### src/rtl/seg_display_mux.sv
// rtl/seg_display_mux.sv - multiplexed seven-segment driver: arrow lane (GAME) or decimal value (NUMBER)
//
// Ports:
//   clk, rst       : system clock, asynchronous active-high reset
//   metronome_clk  : asynchronous beat input, synchronised internally
//   mode           : 0 = GAME (scrolling arrow lane), 1 = NUMBER (decimal value)
//   next_arrow     : code shifted into the lane head on each GAME-mode beat
//   value          : binary value, captured on value_load
//   value_load     : single-cycle strobe that (re)starts the BCD conversion
//   seg            : active-low segment pattern, registered together with an
//   an             : active-low one-hot anode, an[NUM_DIGITS-1] = leftmost slot
//   cur_arrow      : lane tail, the arrow currently being judged
//   busy           : conversion in progress
module seg_display_mux #(
  parameter int NUM_DIGITS  = 4,
  parameter int VALUE_BITS  = 14,
  parameter int CODE_BITS   = 5,
  parameter int REFRESH_DIV = 50000,
  parameter int BLANK_LZ    = 1
) (
  input  logic                  clk,
  input  logic                  rst,
  input  logic                  metronome_clk,
  input  logic                  mode,
  input  logic [CODE_BITS-1:0]  next_arrow,
  input  logic [VALUE_BITS-1:0] value,
  input  logic                  value_load,
  output logic [6:0]            seg,
  output logic [NUM_DIGITS-1:0] an,
  output logic [CODE_BITS-1:0]  cur_arrow,
  output logic                  busy
);

  localparam int BCD_W  = 4 * NUM_DIGITS + 4;
  localparam int CNT_W  = $clog2(VALUE_BITS + 1);
  localparam int SLOT_W = (NUM_DIGITS > 2) ? $clog2(NUM_DIGITS) : 1;
  localparam int REF_W  = $clog2(REFRESH_DIV);
  localparam logic [CODE_BITS-1:0] CODE_NONE = CODE_BITS'(20);

  typedef enum logic [1:0] {S_IDLE, S_SHIFT, S_DONE} state_e;

  function automatic logic [6:0] seg_decode(input logic [CODE_BITS-1:0] code);
    logic [7:0] c;
    c = 8'(code);
    case (c)
      8'd0:  seg_decode = 7'h40;
      8'd1:  seg_decode = 7'h79;
      8'd2:  seg_decode = 7'h24;
      8'd3:  seg_decode = 7'h30;
      8'd4:  seg_decode = 7'h19;
      8'd5:  seg_decode = 7'h12;
      8'd6:  seg_decode = 7'h02;
      8'd7:  seg_decode = 7'h78;
      8'd8:  seg_decode = 7'h00;
      8'd9:  seg_decode = 7'h10;
      8'd10: seg_decode = 7'h5C;  // arrow up
      8'd11: seg_decode = 7'h63;  // arrow down
      8'd12: seg_decode = 7'h4F;  // arrow left
      8'd13: seg_decode = 7'h71;  // arrow right
      8'd14: seg_decode = 7'h3C;
      8'd15: seg_decode = 7'h1E;
      8'd16: seg_decode = 7'h0E;
      8'd17: seg_decode = 7'h38;
      8'd18: seg_decode = 7'h27;
      8'd19: seg_decode = 7'h4B;
      default: seg_decode = 7'h7F;  // 20 = ARROW_NONE / blank, and anything above
    endcase
  endfunction

  // Beat detect: two sync flops, an edge flop, and a registered pulse so the
  // lane shifts three edges after the rise is first sampled.
  logic sync1_q, sync2_q, sync3_q, beat_q;

  always_ff @(posedge clk or posedge rst) begin
    if (rst) begin
      sync1_q <= 1'b0;
      sync2_q <= 1'b0;
      sync3_q <= 1'b0;
      beat_q  <= 1'b0;
    end else begin
      sync1_q <= metronome_clk;
      sync2_q <= sync1_q;
      sync3_q <= sync2_q;
      beat_q  <= sync2_q & ~sync3_q;
    end
  end

  // Arrow lane: lane_q[0] is the head, lane_q[NUM_DIGITS-1] the judged tail.
  logic [CODE_BITS-1:0] lane_q [NUM_DIGITS];

  always_ff @(posedge clk or posedge rst) begin
    if (rst) begin
      for (int i = 0; i < NUM_DIGITS; i++) lane_q[i] <= CODE_NONE;
    end else if (beat_q && !mode) begin
      lane_q[0] <= next_arrow;
      for (int i = 1; i < NUM_DIGITS; i++) lane_q[i] <= lane_q[i-1];
    end
  end

  assign cur_arrow = lane_q[NUM_DIGITS-1];

  // Converter. The load strobe is registered first; a registered strobe in any
  // state restarts the conversion, so the most recent load always wins.
  state_e                  state_q, state_d;
  logic                    load_q;
  logic [VALUE_BITS-1:0]   vcap_q, shv_q;
  logic [BCD_W-1:0]        bcd_q, bcd_adj;
  logic [CNT_W-1:0]        bit_cnt_q;
  logic [4*NUM_DIGITS-1:0] dig_q;
  logic                    sat;

  always_ff @(posedge clk or posedge rst) begin
    if (rst) state_q <= S_IDLE;
    else     state_q <= state_d;
  end

  always_comb begin
    state_d = state_q;
    if (load_q) begin
      state_d = S_SHIFT;
    end else begin
      case (state_q)
        S_IDLE:  state_d = S_IDLE;
        S_SHIFT: if (bit_cnt_q == CNT_W'(1)) state_d = S_DONE;
        S_DONE:  state_d = S_IDLE;
        default: state_d = S_IDLE;
      endcase
    end
  end

  always_comb begin
    busy = (state_q != S_IDLE);
  end

  // Double-dabble correction: any nibble >= 5 gets +3 before the shift.
  always_comb begin
    bcd_adj = '0;
    for (int i = 0; i <= NUM_DIGITS; i++) begin
      bcd_adj[4*i +: 4] = (bcd_q[4*i +: 4] >= 4'd5) ? bcd_q[4*i +: 4] + 4'd3 : bcd_q[4*i +: 4];
    end
  end

  // The extra top nibble only becomes nonzero when value >= 10^NUM_DIGITS.
  assign sat = |bcd_q[BCD_W-1 -: 4];

  always_ff @(posedge clk or posedge rst) begin
    if (rst) begin
      load_q    <= 1'b0;
      vcap_q    <= '0;
      shv_q     <= '0;
      bcd_q     <= '0;
      bit_cnt_q <= '0;
      dig_q     <= '0;
    end else begin
      load_q <= value_load;
      if (value_load) vcap_q <= value;
      if (load_q) begin
        bcd_q     <= '0;
        shv_q     <= vcap_q;
        bit_cnt_q <= CNT_W'(VALUE_BITS);
      end else if (state_q == S_SHIFT) begin
        bcd_q     <= {bcd_adj[BCD_W-2:0], shv_q[VALUE_BITS-1]};
        shv_q     <= shv_q << 1;
        bit_cnt_q <= bit_cnt_q - 1'b1;
      end else if (state_q == S_DONE) begin
        dig_q <= sat ? {NUM_DIGITS{4'd9}} : bcd_q[4*NUM_DIGITS-1:0];
      end
    end
  end

  // Scan: slot 0 is the leftmost digit; seg and an are registered from the
  // same slot index so they can never disagree.
  logic [REF_W-1:0]      ref_q;
  logic [SLOT_W-1:0]     slot_q;
  logic [6:0]            seg_q, seg_d;
  logic [NUM_DIGITS-1:0] an_q, an_d;
  logic [CODE_BITS-1:0]  code_d;
  logic [3:0]            dig_k;
  logic                  nz_seen;

  always_ff @(posedge clk or posedge rst) begin
    if (rst) begin
      ref_q  <= '0;
      slot_q <= '0;
      seg_q  <= 7'h7F;
      an_q   <= '1;
    end else begin
      if (ref_q == REF_W'(REFRESH_DIV - 1)) begin
        ref_q  <= '0;
        slot_q <= (slot_q == SLOT_W'(NUM_DIGITS - 1)) ? '0 : slot_q + 1'b1;
      end else begin
        ref_q <= ref_q + 1'b1;
      end
      seg_q <= seg_d;
      an_q  <= an_d;
    end
  end

  // nz_seen accumulates from the leftmost slot, so it marks leading zeros.
  always_comb begin
    code_d  = CODE_NONE;
    an_d    = '1;
    nz_seen = 1'b0;
    dig_k   = '0;
    for (int k = 0; k < NUM_DIGITS; k++) begin
      dig_k = dig_q[4*(NUM_DIGITS-1-k) +: 4];
      if (dig_k != 4'd0) nz_seen = 1'b1;
      if (slot_q == SLOT_W'(k)) begin
        an_d[NUM_DIGITS-1-k] = 1'b0;
        if (!mode)
          code_d = lane_q[NUM_DIGITS-1-k];
        else if (BLANK_LZ != 0 && !nz_seen && k != NUM_DIGITS - 1)
          code_d = CODE_NONE;
        else
          code_d = CODE_BITS'(dig_k);
      end
    end
    seg_d = seg_decode(code_d);
  end

  assign seg = seg_q;
  assign an  = an_q;

endmodule

### config.mk
export PLATFORM = ihp-sg13g2
export DESIGN_NAME = seg_display_mux
export DESIGN_NICKNAME = d
export VERILOG_FILES = /design/src/rtl/seg_display_mux.sv
export SDC_FILE = /design/constraint.sdc
export NUM_CORES = 1
export LEC_CHECK = 0
export ABC_CLOCK_PERIOD_IN_PS = 2700
export BUFFER_PORTS_ARGS = -buffer_cell sg13g2_buf_2
export CAP_MARGIN = 40
export CORE_UTILIZATION = 54
export CTS_BUF_LIST = sg13g2_buf_16
export DETAILED_ROUTE_END_ITERATION = 6
export GPL_ROUTABILITY_DRIVEN = 0
export PLACE_DENSITY = 0.86
export SETUP_SLACK_MARGIN = 0.3
export SYNTH_ARGS = -nofsm -noshare
export SYNTH_HDL_FRONTEND = slang
export SYNTH_SLANG_ARGS = --single-unit
### constraint.sdc
create_clock -name clk -period 2.7 [get_ports clk]
set_clock_uncertainty 0.05 [all_clocks]
set_input_delay 0.405 -clock clk [delete_from_list [all_inputs] [get_ports clk]]
set_output_delay 0.405 -clock clk [all_outputs]
set_load 0.03 [all_outputs]
==> impl_metrics.toml, run 1 <==
[status]
outcome = "complete, but fails checks"
failed_checks = "fanout limit"

[power]
worst_ir_drop_vdd_uv = 18520
power_leakage_nw = 523.5
powerDensity_mw_per_mm2 = 500.1

[clock_tree]
h-tree-depth = 5
cts.sinks = 124
clockBufferDepth = 3
root_buffer = "buf_16"
clk_pin_slew_ns = 0.02
cts_tree = "done"
cts_buffers = 49
cts_setup_buffers = 0
cts.repair.resized = 0
clock_latency_ns = 0.28
cts_hold_buf = 0

[finish]
fill_cells = 832
nets = 729
drive_gt1_share_pct = 13.72
antenna_cells = 0
area_delta_synth_final_pct = 23.21
utilization_pct = 67.90

[logic_synthesis]
synth_nets = 625
synth_area_leaders = "dfrbpq_1 56%, mux2_1 7.1%, o21ai_1 4.0%, nand2_1 3.3%, nor2_1 3.3%"
synth_area_per_cell_um2 = 18.16
netlist.area_leader.share_pct = 55.67
synth_common_cells = "124 x dfrbpq_1, 50 x inv_1, 50 x nand2_1, 50 x nor2_1, 48 x o21ai_1"
synth_seq_cells = 124
synth.most_common_cell = "dfrbpq_1"
yosys.area.top_type = "dfrbpq_1"
synth_ff_type = "dfrbpq_1"
yosysWarnings = 1
synth_area_mm2 = 0.01091
ys_seq_area_share_pct = 55.67
syn_inst = 601
synth_cell_types = 36

[worst_hold_path]
holdCritPathClass = "flop to flop"
hp-start = "sync1_q"
whs_endpoint = "sync2_q"
hold_depth = 0

[floorplanning]
die_y_um = 177.2
num_rows = 37
io_pins = 41
coreArea_mm2 = 0.01980
dieArea_mm2 = 0.03139
die_x_um = 177.2
start_util_pct = 55.11
tap_cells = 0

[run]
cap_violations = 0

[sta]
rsz0062_at_grt = "no"
final-setup-viol-count = 0
drv_fanout = 1
slew_violations = 0
period_minus_slack_ns = 2.017
clock.fmax_mhz = 495.8
hold_violations = 0
slew_headroom_pct = 81.60
fin_crit_sh_pct = 74.70
worstMarginPinSlew_ns = 0.4615
final.setup.tns_ns = 0

[drt]
vias = 4676
ant_nets = 0
drtIter0Drc = 290
routedLengthmetal2_um = 10940
metal4_length_um = 529
routedWlPerCell_um = 26.66
first_pass_iters = 4
wirelength_um = 18850
post-route-drc-count = 0
via_per_inst = 6.614
wl_metal3_um = 7367

[place]
dp_hpwl_um = 12850
portBuffers = 40

[grt]
grt_pass1_wl_um = 30740
grt_max_degree = 17
grtUsageTotal_pct = 8.401
overflow = 0
antenna_found_initial = 0
grt_pass1_vias = 4667

[critical_path]
end_kind = "flop"
start_kind = "flop"
worstSetupPathType = "flop to flop"
r2r_slack_ns = 0.68
r2r_start = "slot_q[1]"
crit_fanout = 8
reg2reg_to = "seg[5]"
crit_required_ns = 2.81
rr_worst_depth = 9
critPathArrivalTime_ns = 2.13
## logic make-up (layout without fill, tap and decap cells)
| kind of cell | Yosys count | count (layout) | share of synthesized area [%] |
|---|---|---|---|
| AO/OA/AOI/OAI | 112 | 112 | 10.10 |
| XOR/XNOR | 24 | 24 | 3.192 |
| buffers and inverters | 96 | 202 | 7.133 |
| flip-flops | 124 | 124 | 55.67 |
| multiplexers | 46 | 46 | 8.197 |
| AND/OR/NAND/NOR | 199 | 199 | 15.71 |
## registers in the layout (all words and copies together) (netlist names)
signal,count
seg,7
an,4
shv_q,14
vcap_q,14
sync3_q,1
dig_q,16
slot_q,2
state_q,2
load_q,1
lane_q,15
sync1_q,1
sync2_q,1
cur_arrow,5
ref_q,16
beat_q,1
bit_cnt_q,4
bcd_q,20
## report_power, final
group	total [mW]	internal [mW]	switching [mW]
logic	0.458	0.204	0.254
clock network	3.49	2.63	0.858
registers	2.78	2.70	0.0836
total	6.72	5.53	1.20
## placed cells by master (no fill, tap or decap), drive strengths merged
master,instances
buf,146
dfrbpq,124
inv,56
nor2,51
nand2,50
o21ai,48
mux2,43
a21oi,31
a22oi,24
and2,20
xnor2,18
nand3,17
nor3,13
nor2b,12
nand2b,11
a221oi,6
xor2,6
nand4,5
and3,4
and4,4
nor4,4
mux4,3
a21o,3
or2,3
or3,2
nand3b,2
or4,1
## routing by layer
| layer | up-vias | share of wire, % | GRT usage (%) |
|---|---|---|---|
| Metal5 | - | 0.032 | 0 |
| Metal4 | 2 | 2.8 | 0.04334 |
| Metal3 | 119 | 39 | 11.36 |
| Metal2 | 2218 | 58 | 23.61 |
| Metal1 | 2337 | - | - |
## metrics by stage
step	setup slack [ns]	power (mW)	instances	cell area [um2]	hold slack (ns)
final	0.6830	6.725	707	13450	0.1442
after global routing	0.5524	6.893	707	13450	0.1477
after CTS	0.7112	6.738	707	13450	0.1471
after detailed placement	0.5530	3.241	654	11200	0.1423
after global placement	0.6383	3.214	654	11200	0.1388
after floorplan	0.9498	3.130	601	10920	0.1336
## worst max-delay path, stage by stage (launching register included)
cell      delay, ns
dfrbpq_1       0.27
buf_1          0.21
nor2_1         0.14
nand2_1        0.07
nand3_1        0.09
a221oi_1       0.41
buf_1          0.27
xnor2_1        0.13
nor3_1         0.06
or4_1          0.20
## layout make-up
cell class	instances	area (um2)	area share [%]
clock inverter	4	21.77	0.1619
timing repair buffer	97	778.4	5.789
inverter	52	288.5	2.145
multi-input combinational	381	4061	30.20
sequential	124	6075	45.18
clock buffer	49	2223	16.53
## worst max-delay path by stage
stage,slack (ns),start,endpoint
after floorplan,0.95,rst,an[0]
after global placement,0.64,mode,seg[5]
after detailed placement,0.55,mode,seg[5]
after CTS,0.71,slot_q[1],seg[5]
after global routing,0.55,slot_q[1],seg[5]
final,0.68,slot_q[1],seg[5]
No activity file was read; power rests on OpenSTA's default activity.
==> run 2: changes to the inputs <==
--- a/config.mk
+++ b/config.mk
@@ -5,7 +5,7 @@
 export SDC_FILE = /design/constraint.sdc
 export NUM_CORES = 1
 export LEC_CHECK = 0
-export ABC_CLOCK_PERIOD_IN_PS = 2700
+export ABC_CLOCK_PERIOD_IN_PS = 1700
 export BUFFER_PORTS_ARGS = -buffer_cell sg13g2_buf_2
 export CAP_MARGIN = 40
 export CORE_UTILIZATION = 54
==> constraint.sdc (replaced) <==
create_clock -name clk -period 1.7 [get_ports clk]
set_clock_uncertainty 0.05 [all_clocks]
set_input_delay 0.255 -clock clk [delete_from_list [all_inputs] [get_ports clk]]
set_output_delay 0.255 -clock clk [all_outputs]
set_load 0.03 [all_outputs]
==> impl_metrics.toml, run 2 (synthesis gave the netlist of run 1 again) <==
[power]
cellInternalPower_mw = 8.813
swShare_pct = 18.15
combPwrFrac_pct = 7.3
worst_ir_drop_vdd_uv = 21300
p_sw_mw = 1.955
p_clk_share_pct = 51.6
powerDensity_mw_per_mm2 = 777.6
power_leakage_nw = 517.5
power_frac_seq_pct = 41.2

[worst_hold_path]
holdCritPathClass = "input port to flop"

[floorplanning]
start_util_pct = 55.11
die_y_um = 177.2
tap_cells = 0
coreArea_mm2 = 0.01980
die_x_um = 177.2
io_pins = 41
num_rows = 37
dieArea_mm2 = 0.03139

[drt]
post-route-drc-count = 0
via_per_inst = 6.655
drtIter0Drc = 437
first_pass_iters = 5
vias = 4945
routedWlPerCell_um = 28.15
ant_nets = 0
wirelength_um = 20920

[critical_path]
critPathArrivalTime_ns = 1.59
end_kind = "flop"
worstSetupPathType = "flop to flop"
path_cells = "nor3_2, nand3_1, nand3_1, a221oi_1, buf_2, buf_2, nand2_1, nor2_1, or4_1"
critical_path.slowest_cell = "dfrbpq_1"
r2r_slack_ns = 0.21
crit_fanout = 5
cp_top_family = "simple AND/OR/NAND/NOR gates"
cpPeakStageDelay_ns = 0.21
start_kind = "flop"
crit_required_ns = 1.80
crit_buf_inv = 2

[finish]
drive_gt1_share_pct = 17.09
postLayoutCellArea_mm2 = 0.01385
area_delta_synth_final_pct = 26.90
largest_reg_flops = 20
final_common_cell = "dfrbpq_1"
antenna_cells = 0
utilization_pct = 69.93
top_register = "bcd_q"
nets = 765
final_cell_mix = "114 x dfrbpq_1, 79 x buf_1, 53 x inv_1, 50 x nand2_1"
largestRegisters = "bcd_q (20), dig_q (16), ref_q (16)"

[clock_tree]
root_buffer = "buf_16"
clock_latency_ns = 0.28
h-tree-depth = 5
clk_pin_slew_ns = 0.02
clockBufferDepth = 3
cts_buffers = 49
cts.sinks = 124
cts_tree = "done"

[place]
portBuffers = 40
placed_area_mm2 = 0.01133
post-place-ws_ns = -0.01404
dp_hpwl_um = 12970

[sta]
slew_headroom_pct = 87.91
clock.fmax_mhz = 670.9
fin_crit_sh_pct = 87.68
rsz0062_at_grt = "yes"
slew_violations = 0
final.setup.tns_ns = 0
period_minus_slack_ns = 1.491
worstMarginPinSlew_ns = 0.3032
final-setup-viol-count = 0
drv_fanout = 1
hold_violations = 0
setup_slack_ns = 0.2094

[grt]
overflow = 0
grt_pass1_wl_um = 32670
antenna_found_initial = 0
grtUsageTotal_pct = 8.942
grt_max_degree = 17
grt_pass1_vias = 4805

[status]
outcome = "complete, but fails checks"
failed_checks = "fanout limit"

[run]
cap_violations = 0
==> run 2: final cells by class <==
cell class                 instances  area, um2
inverter                          52      303.0
clock buffer                      49       2223
timing repair buffer             133       1107
multi-input combinational        381       4102
clock inverter                     4      21.77
sequential                       124       6093
fill                             757       5955
==> run 2: what timing repair did <==
action | 4_1_cts | 5_1_grt
pin swaps | 8 | 15
endpoints found under the setup margin | 8 | 9
resized for setup | 13 | 16
hold buffers | 0 | 1
gates cloned | 0 | 0
setup buffers | 7 | 13
hold endpoints to repair | 0 | 1
==> run 2: worst reg2reg max path, stage delays in order, from the launching register on <==
cell and delay (ns):
dfrbpq_1 0.21, nor3_2 0.21, nand3_1 0.14, nand3_1 0.09
a221oi_1 0.10, buf_2 0.14, buf_2 0.09, nand2_1 0.08
nor2_1 0.05, or4_1 0.21
==> run 2: per-stage QoR <==
step	total power [mW]	std cells	hold WS, ns
floorplan	4.968	601	0.1336
global placement	5.128	669	0.1458
detailed placement	5.168	669	0.1421
CTS	10.75	729	0.004091
global route	11.03	743	0.04947
finish	10.77	743	0.06329
==> run 2: power by group through the flow <==
stage                     combinational, mW  clock, mW  sequential (mW)
after floorplan                       0.591          0             4.38
after global placement                0.694          0             4.43
after global routing                  0.847       5.73             4.46
final                                 0.782       5.55             4.43
after detailed placement              0.727          0             4.44
after CTS                             0.755       5.57             4.42
==> run 2: worst paths after layout <==
check	from	to	cells after the start
min	next_arrow[2]	lane_q[17]	2
max reg2reg	dig_q[11]	seg[5]	9
min reg2reg	sync1_q	sync2_q	0
max	dig_q[11]	seg[5]	9
min in group asynchronous	rst	slot_q[0]	3
max in group asynchronous	rst	bcd_q[8]	4
==> run 2: routing by layer <==
layer / GRT usage, % / vias to the layer above / wire length [um]
Metal5: 0 / - / 17
Metal4: 0.5634 / 4 / 1475
Metal3: 11.77 / 237 / 8050
Metal2: 25.02 / 2291 / 11380
Metal1: - / 2413 / -
==> run 3: changes to the inputs <==
--- a/config.mk
+++ b/config.mk
@@ -8,11 +8,11 @@
 export ABC_CLOCK_PERIOD_IN_PS = 1700
 export BUFFER_PORTS_ARGS = -buffer_cell sg13g2_buf_2
 export CAP_MARGIN = 40
-export CORE_UTILIZATION = 54
+export CORE_UTILIZATION = 45
 export CTS_BUF_LIST = sg13g2_buf_16
 export DETAILED_ROUTE_END_ITERATION = 6
 export GPL_ROUTABILITY_DRIVEN = 0
-export PLACE_DENSITY = 0.86
+export PLACE_DENSITY_LB_ADDON = 0.1
 export SETUP_SLACK_MARGIN = 0.3
 export SYNTH_ARGS = -nofsm -noshare
 export SYNTH_HDL_FRONTEND = slang
==> constraint.sdc (replaced) <==
create_clock -name clk -period 1.7 [get_ports clk]
set_clock_uncertainty 0.05 [all_clocks]
set_input_delay 0.255 -clock clk [delete_from_list [all_inputs] [get_ports clk]]
set_output_delay 0.255 -clock clk [all_outputs]
set_load 0.05 [all_outputs]
==> impl_metrics.toml, run 3 (synthesis gave the netlist of run 1 again) <==
[finish]
area_delta_synth_final_pct = 26.42
nets = 754
final_cell_mix = "111 x dfrbpq_1, 64 x buf_1, 53 x inv_1, 52 x buf_2"
largest_reg_flops = 20
drive_gt1_share_pct = 18.17
utilization_pct = 58.85
antenna_cells = 0
top_register = "bcd_q"
postLayoutCellArea_mm2 = 0.01380
largestRegisters = "bcd_q (20), dig_q (16), ref_q (16)"
final_common_cell = "dfrbpq_1"

[critical_path]
r2r_slack_ns = 0.31
end_kind = "flop"
start_kind = "flop"
path_cells = "nor4_2, and3_1, a221oi_1, buf_2, buf_2, and2_1, a221oi_1, mux2_1"
cp_top_family = "simple AND/OR/NAND/NOR gates"
cpPeakStageDelay_ns = 0.20
critical_path.slowest_cell = "nor4_2"
critPathArrivalTime_ns = 1.50
crit_fanout = 6
worstSetupPathType = "flop to flop"
crit_required_ns = 1.82
crit_buf_inv = 2

[floorplanning]
die_y_um = 190.7
die_x_um = 190.7
io_pins = 41
coreArea_mm2 = 0.02344
num_rows = 40
tap_cells = 0
dieArea_mm2 = 0.03638
start_util_pct = 46.56

[place]
placed_area_mm2 = 0.01132
post-place-ws_ns = 0.06585
dp_hpwl_um = 12260
portBuffers = 40

[drt]
first_pass_iters = 4
via_per_inst = 5.943
routedWlPerCell_um = 23.71
metal4_length_um = 165
ant_nets = 0
routedLengthmetal2_um = 9681
vias = 4350
wirelength_um = 17360
wl_metal3_um = 7511
drtIter0Drc = 223
post-route-drc-count = 0

[sta]
period_minus_slack_ns = 1.386
setup_slack_ns = 0.3140
slew_headroom_pct = 89.03
clock.fmax_mhz = 721.5
rsz0062_at_grt = "yes"
slew_violations = 0
fin_crit_sh_pct = 81.53
worstMarginPinSlew_ns = 0.2751
final.setup.tns_ns = 0
hold_violations = 0
final-setup-viol-count = 0
drv_fanout = 1

[clock_tree]
clock_latency_ns = 0.29
h-tree-depth = 5
cts_buffers = 49
clk_pin_slew_ns = 0.02
root_buffer = "buf_16"
clockBufferDepth = 3
cts_tree = "done"
cts.sinks = 124

[worst_hold_path]
holdCritPathClass = "input port to flop"

[power]
powerDensity_mw_per_mm2 = 777.0
p_total_mw = 10.72
worst_ir_drop_vdd_uv = 10580
power_leakage_nw = 721.7

[grt]
grt_pass1_vias = 4578
grt_pass1_wl_um = 28680
grt_max_degree = 17
overflow = 0
antenna_found_initial = 0
grtUsageTotal_pct = 6.773

[run]
cap_violations = 0

[status]
failed_checks = "fanout limit"
outcome = "complete, but fails checks"
-- run 3: cell count changes in the layout (fill, tap and decap cells not counted), sizes merged --
cell / previous run / this run
buf: 181 / 170
-- run 3: metrics by stage --
stage               hold WS (ns)  std cells
finish                   0.04513        732
global route             0.02922        732
CTS                      0.02879        717
detailed placement        0.1366        661
global placement          0.1342        661
floorplan                 0.1336        601
-- run 3: final timing paths --
path                       startpoint          to  cells past startpoint
max                         dig_q[12]      seg[0]                      8
min                        value_load      load_q                      1
max reg2reg                 dig_q[12]      seg[0]                      8
min reg2reg                   sync1_q     sync2_q                      0
max in group asynchronous         rst   bcd_q[13]                      4
min in group asynchronous         rst  lane_q[19]                      2
-- run 3: layout make-up --
cell class                      count  area (um2)
Fill cell                        1191        9645
Sequential cell                   124        6098
Multi-Input combinational cell    381        4099
Clock buffer                       49        2223
Timing Repair Buffer              122        1052
Inverter                           52       303.0
Clock inverter                      4       21.77
-- run 3: routing by layer --
metal / part of all wire (%) / global-route usage (%)
Metal2: 56 / 17.26
Metal3: 43 / 10.52
Metal4: 0.95 / 0.02450
Metal5: 0 / 0
-- run 3: report_power, final --
part,internal (mW),total (mW),switching (mW)
clock network,4.17,5.50,1.33
logic,0.357,0.811,0.454
registers,4.29,4.40,0.119
total,8.81,10.7,1.90
-- run 3: timing repair --
action / CTS / global route
endpoints found under the hold margin: 1 / 0
setup endpoints to repair: 5 / 9
pin swaps: 2 / 17
resized for setup: 4 / 21
setup buffers: 2 / 15
hold buffers: 1 / 0
